==> config.mk <==
export PLATFORM = asap7
export DESIGN_NAME = alu_ctrl_seq
export DESIGN_NICKNAME = d
export VERILOG_FILES = /design/src/rtl/alu_ctrl_seq.sv
export SDC_FILE = /design/constraint.sdc
export NUM_CORES = 1
export LEC_CHECK = 0
export BUFFER_PORTS_ARGS = -buffer_cell BUFx4_ASAP7_75t_R
export CAP_MARGIN = 5
export CORE_AREA = 1 1 18.9 19.1
export CORNER = WC
export DETAILED_ROUTE_END_ITERATION = 10
export DIE_AREA = 0 0 19.9 20.1
export PLACE_DENSITY_LB_ADDON = 0.05
export SETUP_SLACK_MARGIN = 5.0
export SYNTH_ARGS = -nofsm -noshare
export SYNTH_HDL_FRONTEND = slang
export SYNTH_SLANG_ARGS = --single-unit
==> constraint.sdc <==
# times in ps, capacitances in fF
create_clock -name clk_i -period 1240 [get_ports clk_i]
set_clock_uncertainty 15 [all_clocks]
set_input_delay 62 -clock clk_i [delete_from_list [all_inputs] [get_ports clk_i]]
set_output_delay 62 -clock clk_i [all_outputs]
set_load 10 [all_outputs]
==> src/rtl/alu_ctrl_seq.sv <==
// alu_ctrl_seq: registered ALU control decode with an iterative shift-add MUL unit.
// Optional ALU_CTRL_MULHI_EN exposes the upper product half on mul_hi_o.
`default_nettype none

module alu_ctrl_seq #(
  parameter int DATA_W  = 32,
  parameter int FUNCT_W = 6,
  parameter int ALUOP_W = 2
) (
  input  logic               clk_i,
  input  logic               rst_i,
  input  logic               flush_i,
  input  logic               valid_i,
  output logic               ready_o,
  input  logic [FUNCT_W-1:0] funct_i,
  input  logic [ALUOP_W-1:0] ALUOp_i,
  input  logic [DATA_W-1:0]  data1_i,
  input  logic [DATA_W-1:0]  data2_i,
  output logic               valid_o,
  output logic [3:0]         ALUCtrl_o,
  output logic [DATA_W-1:0]  mul_result_o
`ifdef ALU_CTRL_MULHI_EN
  ,
  output logic [DATA_W-1:0]  mul_hi_o
`endif
);

`ifdef ALU_CTRL_MULHI_EN
  localparam int ACC_W = 2 * DATA_W;
`else
  localparam int ACC_W = DATA_W;
`endif
  localparam int CNT_W = $clog2(DATA_W);

  localparam logic [FUNCT_W-1:0] F_ADD = FUNCT_W'(6'b100000);
  localparam logic [FUNCT_W-1:0] F_SUB = FUNCT_W'(6'b100010);
  localparam logic [FUNCT_W-1:0] F_MUL = FUNCT_W'(6'b011000);
  localparam logic [FUNCT_W-1:0] F_AND = FUNCT_W'(6'b100100);
  localparam logic [FUNCT_W-1:0] F_OR  = FUNCT_W'(6'b100101);
  localparam logic [FUNCT_W-1:0] F_XOR = FUNCT_W'(6'b100110);
  localparam logic [FUNCT_W-1:0] F_NOR = FUNCT_W'(6'b100111);
  localparam logic [FUNCT_W-1:0] F_SLT = FUNCT_W'(6'b101010);

  localparam logic [ALUOP_W-1:0] OP_RTYPE = ALUOP_W'(2'b00);
  localparam logic [ALUOP_W-1:0] OP_OR    = ALUOP_W'(2'b01);
  localparam logic [ALUOP_W-1:0] OP_ADD   = ALUOP_W'(2'b10);

  typedef enum logic [1:0] {
    S_IDLE = 2'd0,
    S_MUL  = 2'd1,
    S_DONE = 2'd2
  } state_t;

  state_t             state, next_state;
  logic [ACC_W-1:0]   acc;
  logic [ACC_W-1:0]   mcand;
  logic [DATA_W-1:0]  mplier;
  logic [CNT_W-1:0]   cnt;
  logic [3:0]         code;
  logic               is_mul;
  logic               accept;

  assign ready_o = (state == S_IDLE);
  assign accept  = valid_i & ready_o & ~flush_i;
  assign is_mul  = (ALUOp_i == OP_RTYPE) && (funct_i == F_MUL);

  always_comb begin
    code = 4'b0100;
    if (ALUOp_i == OP_RTYPE) begin
      case (funct_i)
        F_ADD:   code = 4'b0010;
        F_SUB:   code = 4'b0110;
        F_MUL:   code = 4'b0111;
        F_AND:   code = 4'b0000;
        F_OR:    code = 4'b0001;
        F_XOR:   code = 4'b0011;
        F_NOR:   code = 4'b1100;
        F_SLT:   code = 4'b1000;
        default: code = 4'b0100;
      endcase
    end else if (ALUOp_i == OP_OR) begin
      code = 4'b0001;
    end else if (ALUOp_i == OP_ADD) begin
      code = 4'b0010;
    end else begin
      code = 4'b0110;
    end
  end

  always_comb begin
    next_state = state;
    case (state)
      S_IDLE:  if (accept && is_mul) next_state = S_MUL;
      S_MUL:   if (cnt == '0) next_state = S_DONE;
      S_DONE:  next_state = S_IDLE;
      default: next_state = S_IDLE;
    endcase
    if (flush_i) next_state = S_IDLE;
  end

  always_ff @(posedge clk_i or negedge rst_i) begin
    if (!rst_i) state <= S_IDLE;
    else        state <= next_state;
  end

  always_ff @(posedge clk_i or negedge rst_i) begin
    if (!rst_i) begin
      valid_o      <= 1'b0;
      ALUCtrl_o    <= 4'b0100;
      mul_result_o <= '0;
`ifdef ALU_CTRL_MULHI_EN
      mul_hi_o     <= '0;
`endif
      acc          <= '0;
      mcand        <= '0;
      mplier       <= '0;
      cnt          <= '0;
    end else begin
      valid_o <= 1'b0;
      if (flush_i) begin
        cnt <= '0;
      end else begin
        case (state)
          S_IDLE: begin
            if (accept) begin
              if (is_mul) begin
                mcand  <= ACC_W'(data1_i);
                mplier <= data2_i;
                acc    <= '0;
                cnt    <= CNT_W'(DATA_W - 1);
              end else begin
                ALUCtrl_o <= code;
                valid_o   <= 1'b1;
              end
            end
          end
          S_MUL: begin
            // Fixed DATA_W iterations, even for zero operands, keeps latency constant.
            if (mplier[0]) acc <= acc + mcand;
            mcand  <= mcand << 1;
            mplier <= mplier >> 1;
            if (cnt != '0) cnt <= cnt - 1'b1;
          end
          S_DONE: begin
            mul_result_o <= acc[DATA_W-1:0];
`ifdef ALU_CTRL_MULHI_EN
            mul_hi_o     <= acc[ACC_W-1:DATA_W];
`endif
            ALUCtrl_o    <= 4'b0111;
            valid_o      <= 1'b1;
          end
          default: ;
        endcase
      end
    end
  end

endmodule

`default_nettype wire

# Word-level counts from Yosys, hierarchy flattened
# Cells that the tools add are included.
# W data, S select, Z words.
[classes] add_sub_neg=2 eq_ne=21 mux=30 n_bitwise=3 n_reduce_logical=15
[op_table] operator="$mux W32" n=7
[op_table] operator="$pmux W32 S2" n=3
[op_table] operator="$eq A6 B6 Y1 const B" n=7
[op_table] operator="$add A32 B32 Y32" n=1
[op_table] operator="$pmux W4 S8" n=1
[op_table] operator="$mux W5" n=4
[op_table] operator="$mux W4" n=3
[op_table] operator="$reduce_and A4 Y1" n=3
[op_table] operator="$pmux W5 S2" n=1
[op_table] operator="$ne A3 B2 Y1 const B" n=3
[op_table] operator="$pmux W4 S2" n=1
[op_table] operator="$eq A6 B5 Y1 const B" n=1
[op_table] operator="$mux W2" n=3
[op_table] operator="$mux W3" n=2
[op_table] operator="$ne A3 B3 Y1 const B" n=2
[op_table] operator="$logic_not A5 Y1" n=1
[op_table] operator="$reduce_and A5 Y1" n=1
[op_table] operator="$reduce_bool A5 Y1" n=1
[op_table] operator="$sub A5 B1 Y5 const B" n=1
[op_table] operator="$eq A2 B1 Y1 const B" n=2
[op_table] operator="$eq A2 B2 Y1 const B" n=2
[op_table] operator="$logic_not A2 Y1" n=2
[op_table] operator="$ne A2 B1 Y1 const B" n=2
[op_table] operator="$ne A2 B2 Y1 const B" n=2
[op_table] operator="other kinds (9)" n=15
[totals] register_bits=140 inputBits=76 out_inout_bits=38 elab_cells=79

# Depth between registers and ports, before layout
# Gate-level depths: netlist (run 1).
[logic_depth] depth_word=7 depth_mapped=10

# Least setup slack after synthesis (run 1)
# Ideal clock, no wire load.
[synth_timing] path_type="register to register" start="register acc[0]" end="register acc[24]" setup_time_ps=34.6 t_arrival_ps=538.4 setup_slack_ps=652.0 path_stages_with_launch=11 n_path_buf=0 synth_period_minus_slack_ps=588.0 path_cell_list="DFFASRHQNx1 -> NOR2x1 -> FAx1 -> MAJx2 -> MAJx2 -> NOR3x1 -> OA211x2 -> OA33x2 -> XNOR2x2 -> AND3x1 -> AO21x1"
[synth_between] elab_chain_len=3
[synth_rtl] item="from (decl)" line_no="55" source="logic [ACC_W-1:0] acc;"
[synth_rtl] item="from (signal assigned)" line_no="139" source="if (mplier[0]) acc <= acc + mcand;"
[synth_rtl] item="$add A32 B32 Y32" line_no="139"
[synth_rtl] item="$mux W32" line_no="139"
[synth_rtl] item="$pmux W32 S2" line_no="123" source="case (state)"
# Every way passes these cells. The select of a mux whose other input is x is not followed.
# A chain may end at the register's enable or synchronous reset.

# Worst setup path after layout (run 1)
[layout_timing] start="register state[0]" end="register mcand[5]"
[layout_between] elab_chain_len=5 word_cells_on_any_way=9 classes_between="eq/ne (3); mux (1); bitwise (2); reduce/logical (3)"
[layout_rtl] item="from (decl)" line_no="54" source="state_t state, next_state;"
[layout_rtl] item="from (signal assigned)" line_no="103" source="else state <= next_state;"
[layout_rtl] item="$logic_not A2 Y1" line_no="63, 123"
[layout_rtl] item="$and A1 B1 Y1 (2 in series)" line_no="64" source="assign accept = valid_i & ready_o & ~flush_i;"
[layout_rtl] item="$ne A2 B1 Y1 (no line)"
[layout_rtl] item="$reduce_and A4 Y1 (no line)"
[layout_rtl] item="to (signal assigned)" line_no="127" source="mcand <= ACC_W'(data1_i);"
[layout_rtl] item="to (signal assigned)" line_no="140" source="mcand <= mcand << 1;"
[layout_rtl] item="to (decl)" line_no="56" source="logic [ACC_W-1:0] mcand;"
# Parallel ways exist; a longest one is shown, timed or not.

==> metrics.txt, run 1 <==
status finished, final reports clean; Post-Place Setup Slack 567 ps; RSZ-0062 raised after global routing no; Total Power between 200 and 300 uW; final setup margin 559 ps; dpl hpwl 2.07 mm; Critical Path RT approximately 1300 ps; Max Cap Viol 0; Ant. Diodes 0; Boundary Pins 114; die height just over 20 um; CP arrival 754 ps; register area share after synthesis 0.375; Total GRT Usage 0.0930; Setup CP Type register to register; largest net degree at the start of global routing 74; RePlAce Congestion approximately 0.56; Post-Route WL ~3.0 mm; worst vdd ir around 0.67 mV; vias in the first global route 9,686; die width 19.9 um; Pwr per Cell Area roughly 1600 nW/um^2; Startpoint Class register; CTS tree done; Slew @ Worst Pin ~240 ps; main flop type after synthesis DFFASRHQNx1; clk buf depth 2; DR WL/cell 2.06 um; synth warn 1; Final period util 0.550; Starting Density 0.445; cell taking the most area after synthesis DFFASRHQNx1; wire length on M3 roughly 1.5 mm; Port Buf Inserts about 110; most frequent cells in the layout DFFASRHQNx1, TIEHIx1, NAND2x1, BUFx4, INVx1; area grow syn2layout 19.1%; Final setup viols 0; post-synthesis async set-or-reset flop share 1.00; CORE AREA 319 sq um; DR WL M4 around 170 um; post-route ant nets 0; Synth area leaders DFFASRHQNx1, NAND2x1, OA211x2; residual DRC count 0; share of cells above drive strength 1 0.402; Leak ~2000 nW; WL M2 1.19 mm; first-pass GRT wire length around 4.8 mm; CTS H-tree lvls 4; Hold WS ~5 ps; CTS clk-pin slew, worst paths between 20 and 30 ps; fin area between 150 and 200 sq um; Yosys reg bits 140; Worst-Skew Late Latency 128 ps; worst min path class input port to async pin; fin crit period slightly below 700 ps; Nets about 1,400; Slew Viols, Final 0; Via Count between 10,000 and 15,000; Slew HR 0.261; CP max FO between 70 and 80; clk sinks 140; Worst setup EP type register; final hold violations 0; Synth Cell Area about 140 sq um; syn_area_per_cell about 0.14 sq um; Die ar. around 400 sq um; Synth top area share 0.375; Distinct cells, synth 43; DP Area 157 sq um; CTS root buf BUFx4; Mapped Cells a little over 1,000; Vias/cell ~7.1; setup TNS 0 ps; Overflow after GRT 0; total CTS buffers 17; Initial DRC Count between 200 and 250; Rows 66; Fmax ~1500 MHz; Initial DRT Pass Iterations 4
## per-stage QoR
step,instances,utilization
2_1_floorplan,1167,-
3_3_place_gp,1337,0.494
3_5_place_dp,1337,0.494
4_1_cts,1440,0.529
5_1_grt,1441,0.530
6_report,1441,0.530
## worst paths after layout
kind                           endpoint  slack [ps]        from  depth (start not counted)
setup reg to reg               mcand[5]         559    state[0]                          7
hold / removal               mplier[14]           5       rst_i                          4
min in group clk_i         ALUCtrl_o[3]          10  funct_i[5]                          4
max in group asynchronous  ALUCtrl_o[2]        1096       rst_i                          4
hold reg to reg              mplier[26]          66  mplier[26]                          1
setup / recovery               mcand[5]         559    state[0]                          7
## report_power, final
part | total (mW) | leakage (nW) | switching, mW | internal, mW
Clock | 0.104 | 101 | 0.0480 | 0.0562
Sequential | 0.0971 | 363 | 0.00872 | 0.0880
Combinational | 0.0635 | 1530 | 0.0300 | 0.0320
Total | 0.265 | 1990 | 0.0867 | 0.176
## registers in the layout, indices dropped and copies added, names as in the netlist
signal,flops
mul_result_o,32
acc,32
mcand,32
cnt,5
valid_o,1
mplier,32
ALUCtrl_o,4
state,2
## critical path, stage by stage (launching register included)
cell,delay (ps)
DFFASRHQNx1,129
INVx1,54
NAND2x1,27
BUFx5,103
BUFx5,138
NAND2x1,28
OA211x2,64
AOI21x1,20
## area by class of cell
type	instances	area [sq um]
Timing Repair Buffer	194	17.8
Clock buffer	20	3.92
Tie cell	140	6.12
Inverter	84	3.67
Fill cell	1783	150
Sequential cell	140	53.1
Clock inverter	12	2.06
Multi-Input combinational cell	719	78.2
Tap cell	132	3.85
## cell families after synthesis
logic type	Yosys count	share of synthesized area
AOI/OAI and AO/OA	332	0.267
other	1	0.000309
DFF	140	0.375
buffers and inverters	168	0.0731
xor gates and xnor gates	52	0.0592
and+or+nand+nor	306	0.199
adders and majority gates	29	0.0274
## routing by layer
layer | track usage | part of all wire | vias to the layer above
M7 | 0 | 0 | -
M6 | 0 | 0 | 0
M5 | 0.0217 | 0.027 | 0
M4 | 0.0218 | 0.056 | 86
M3 | 0.195 | 0.52 | 402
M2 | 0.214 | 0.40 | 5833
M1 | - | - | 3904
## synth_stat cells, drive strengths merged, types with 7 or more instances
library cell  number
AND2              30
AND3              19
AND4              15
AO21              44
AOI21             69
BUF               84
DFFASRHQN        140
INV               84
MAJ               28
NAND2            134
NOR2              23
OA21              71
OA211             75
OAI21             42
OAI22              7
OR2               34
OR3               33
XNOR2             13
XOR2              39
## repair_timing
action                     4_1_cts  5_1_grt
hold endpoints to repair       141        1
hold buffers                    71        1
setup endpoints to repair        0        0
setup buffers                    0        0
No activity file was read; power rests on OpenSTA's default activity.
==> run 2: changes to the inputs <==
Clock period 1240 ps to 580 ps, I/O delays scaled along.
==> run 2 against run 1 <==
Effect of this change: global-route usage is 0.51 points higher; fmax is 21% higher; worst setup slack got worse by 540 ps; cell count up 10%; sequential power increased by 100%; total power is 120% higher.
==> metrics.txt, run 2 (synthesis gave the netlist of run 1 again) <==
Final setup viols 0; worst min path class input port to register; Initial DRT Pass Iterations 4; Worst-Skew Late Latency between 100 and 150 ps; clk sinks 140; die height 20.1 um; Ant. Diodes 0; most common cell after layout, fill and taps aside BUFx2; first-pass GRT wire length around 5.0 mm; Starting Density 0.445; clk buf depth 2; Total Power ~580 uW; largest net degree at the start of global routing 71; die width ~20 um; dpl hpwl 2.26 mm; CTS clk-pin slew, worst paths between 20 and 25 ps; Slew Viols, Final 0; most frequent cells in the layout BUFx2, DFFASRHQNx1, TIEHIx1, NAND2x1, BUFx4; CP max stage cell DFFASRHQNx1; slowest stage delay, CP between 90 and 100 ps; Slew @ Worst Pin between 200 and 300 ps; CTS root buf BUFx4; total CTS buffers 17; Critical Path RT about 660 ps; post-route ant nets 0; RePlAce Congestion between 0.5 and 0.6; Post-Route WL roughly 3.1 mm; Hold WS a little under 8 ps; worst vdd ir between 1.5 and 2 mV; residual DRC count 0; Fmax about 1800 MHz; CTS tree done; CP arrival between 600 and 700 ps; Initial DRC Count 206; Setup CP Type register to register; Worst setup EP type register; Rows 66; RSZ-0062 raised after global routing yes; Pwr per Cell Area 3220 nW/um^2; Slew HR 0.172; Overflow after GRT 0; Die ar. 400 sq um; Total GRT Usage 0.0982; Vias/cell approximately 7; Max Cap Viol 0; CP max FO 4; CORE AREA about 320 sq um; area grow syn2layout 26.5%; CTS H-tree lvls 4; fin crit period 564 ps; final hold violations 0; share of cells above drive strength 1 0.464; Startpoint Class register; status finished, final reports clean; vias in the first global route just over 10,000; placed cells between 1,000 and 1,500; Boundary Pins roughly 110; DR WL/cell 1.97 um; setup TNS 0 ps; CP dominant cell by count MAJx2; Via Count between 10,000 and 15,000; Leak 2220 nW; Port Buf Inserts 113; Final period util 0.973; fin cells ~1,600; critical path cell sequence NOR2x1 -> FAx1 -> MAJx2 -> MAJx2 -> NOR3x2 -> OA211x2 -> OA33x2 -> XNOR2x2 -> AND3x1 -> AO21x1; Nets around 1,500
-- run 2: changes by cell type in the layout (fill, tap and decap cells not counted), sizes merged --
cell     previous run  this run
BUF               214       366
CKINVDC             4         0
INV                92        91
-- run 2: per-layer routing --
layer  vias to the layer above  part of all wire  GRT usage  routed length [um]
M1                        4199                 -          -                   -
M2                        6206              0.39      0.215                1220
M3                         428              0.52      0.210                1620
M4                          93             0.060     0.0248                 188
M5                           0             0.029     0.0269                  92
M6                           0                 0          0                   0
M7                           -                 0          0                   0
-- run 2: path summary, 6_finish.rpt --
| check | startpoint | cells after the start | to | slack [ps] |
|---|---|---|---|---|
| worst min-delay path | funct_i[1] | 5 | ALUCtrl_o[3] | 8 |
| worst max register to register | mcand[0] | 10 | acc[24] | 16 |
| worst min register to register | mplier[10] | 1 | mplier[10] | 66 |
| worst max-delay path | mcand[0] | 10 | acc[24] | 16 |
| max in group asynchronous | rst_i | 6 | ALUCtrl_o[2] | 391 |
| min in group asynchronous | rst_i | 6 | mplier[13] | 22 |
-- run 2: power breakdown --
part | leakage, nW | total [mW] | switching [mW] | internal, mW
Sequential | 363 | 0.199 | 0.0102 | 0.188
Combinational | 1760 | 0.156 | 0.0764 | 0.0782
Clock | 103 | 0.223 | 0.0918 | 0.131
-- run 2: what timing repair did --
item / CTS / global route
setup buffers: 0 / 3
hold buffers: 149 / 0
hold endpoints to repair: 145 / 0
endpoints found under the setup margin: 0 / 8
-- run 2: area by class of cell --
cell class | count | area [sq um]
Multi-Input combinational cell | 719 | 78.4
Clock buffer | 24 | 4.53
Fill cell | 1820 | 139
Timing Repair Buffer | 342 | 28.9
Tap cell | 132 | 3.85
Clock inverter | 7 | 0.612
Inverter | 84 | 3.67
Tie cell | 140 | 6.12
Sequential cell | 140 | 53.1
-- run 2: per-stage QoR --
stage / util / setup WS, ps / instance area, sq um
2_1_floorplan: - / -5.26 / 148
3_3_place_gp: 0.511 / 20.9 / 163
3_5_place_dp: 0.511 / 11.9 / 163
4_1_cts: 0.561 / 7.97 / 179
5_1_grt: 0.563 / 3.85 / 179
6_report: 0.563 / 15.6 / 179
-- run 2: worst max-delay path: cells and delay by family, from the launching register on --
kind	cells	cell delay, ps
compound gates	3	144
xor+xnor	1	48
flops	1	90
fa+ha+maj	3	139
simple gates	3	96
==> run 3: changes to the inputs <==
Settings changed: CELL_PAD_IN_SITES_DETAIL_PLACEMENT from default to 1, CELL_PAD_IN_SITES_GLOBAL_PLACEMENT from default to 2, CORE_AREA 1 1 18.9 19.1 to 1 1 20.7 20.9, DIE_AREA 0 0 19.9 20.1 to 0 0 21.7 21.9, PLACE_DENSITY from default to 0.81, PLACE_DENSITY_LB_ADDON 0.05 to default, SLEW_MARGIN from default to 20.
==> run 3 against run 2 <==
Effect of this change: core utilization fell by 9.6 points; critical endpoint unchanged; register-to-register slack got worse by 5 ps; first-iteration DRC count decreased by 7.3%; critical path depth stayed put; hold slack gained 0.96 ps; non-clock buffer count rose by 14; sequential cell count did not move; routed wire length up 13%; clock power is 3% lower; cell count up 1.8%; critical path type unchanged.
==> metrics.txt, run 3 (synthesis gave the netlist of run 1 again) <==
total CTS buffers 17; most common cell after layout, fill and taps aside BUFx2; setup TNS 0 ps; Post-Route WL ~3.5 mm; DR WL/cell 2.18 um; final setup margin ~10 ps; CP arrival approximately 650 ps; vias in the first global route approximately 11,000; die height about 22 um; Total GRT Usage 0.0914; worst hold path depth 6; post-route ant nets 0; r2r startpoint acc[0]; die width roughly 22 um; R2R depth 10; Worst setup EP type register; Slew Viols, Final 0; most frequent cells in the layout BUFx2, DFFASRHQNx1, TIEHIx1, NAND2x1, BUFx4; Hold WS ~8.7 ps; Startpoint Class register; Overflow after GRT 0; CTS H-tree lvls 4; Post-Place Setup Slack 2.24 ps; Final period util 0.982; CORE AREA approximately 390 sq um; Vias/cell approximately 6.9; fin area 181 sq um; CP max FO 3; Fmax between 1500 and 2000 MHz; Slew @ Worst Pin between 200 and 250 ps; Setup CP Type register to register; status finished, final reports clean; Nets around 1,500; Initial DRT Pass Iterations 4; fin crit period 570 ps; RSZ-0062 raised after global routing yes; Critical Path RT 663 ps; first-pass GRT wire length ~5.6 mm; Initial DRC Count 191; clk sinks 140; R2R Path End acc[24]; fill cell count 2,600; DP Area 164 sq um; largest net degree at the start of global routing 63; CTS clk-pin slew, worst paths 25 ps; worst vdd ir ~1.6 mV; Rows 73; CTS tree done; area grow syn2layout 27.5%; Slew HR 0.267; Ant. Diodes 0; clk buf depth 2; Worst-Skew Late Latency about 130 ps; CTS root buf BUFx4; Max Cap Viol 0; Hold Path End mplier[30]; Boundary Pins about 110; Leak approximately 2200 nW; final hold violations 0; residual DRC count 0; Worst Hold Launch data2_i[30]; reg2reg setup slack about 10 ps; Starting Density 0.366; dpl hpwl 2.52 mm; Port Buf Inserts roughly 110; Total Power 574 uW; Die ar. between 400 and 500 sq um; worst min path class input port to register; Final setup viols 0; Pwr per Cell Area 3180 nW/um^2; Via Count ~11,000; share of cells above drive strength 1 0.469; RePlAce Congestion approximately 0.54
run 3: cell count changes in the layout (fill, tap and decap cells not counted), sizes merged:
| cell | before | now |
|---|---|---|
| BUF | 366 | 377 |
| INV | 91 | 93 |
| CKINVDC | 0 | 1 |
run 3: area by class of cell:
type | instances | area, sq um | area share
clock buffers | 21 | 3.92 | 0.0217
clock inverters | 10 | 1.21 | 0.00670
inverters | 84 | 3.69 | 0.0204
multi-input cells | 719 | 78.2 | 0.433
flip-flops and latches | 140 | 53.1 | 0.294
well taps | 146 | 4.26 | 0.0236
tie cells | 140 | 6.12 | 0.0339
repair buffers | 356 | 30.2 | 0.167
run 3: report_power, final:
part           internal [mW]  switching (mW)
clock                  0.118          0.0984
sequential             0.188          0.0109
combinational         0.0791          0.0777
total                  0.385           0.187
run 3: routing by layer:
metal / track usage / routed length [um]
M2: 0.207 / 1420
M3: 0.196 / 1820
M4: 0.0232 / 214
M5: 0.0177 / 66
M6: 0 / 0
M7: 0 / 0
run 3: worst max path at each step:
stage / from / endpoint / slack, ps / depth (start not counted)
global placement: acc[0] / acc[30] / 15 / 10
detailed placement: mcand[0] / acc[30] / 2 / 10
CTS: acc[0] / acc[30] / 8 / 10
finish: acc[0] / acc[24] / 10 / 10
floorplan: mcand[0] / acc[24] / -5 / 10
global route: acc[0] / acc[30] / 2 / 10
run 3: metrics by stage:
| step | utilization | cells |
|---|---|---|
| after floorplan | - | 1167 |
| after global placement | 0.422 | 1423 |
| after detailed placement | 0.422 | 1423 |
| after CTS | 0.464 | 1606 |
| after global routing | 0.466 | 1616 |
| final | 0.466 | 1616 |
run 3: critical path: stages, from the launching register on:
cell         delay [ps]
DFFASRHQNx1          93
NOR2x1               32
FAx1                 45
MAJx2                49
MAJx2                43
NOR3x1               28
OA211x2              59
OA33x2               60
XNOR2x2              48
AND3x1               38
AO21x1               25
run 3: timing repair:
item / CTS / global route
hold buffers: 152 / 5
pin swaps: 0 / 8
gates cloned: 0 / 0
setup endpoints to repair: 1 / 7
setup buffers: 0 / 5
endpoints found under the hold margin: 155 / 4
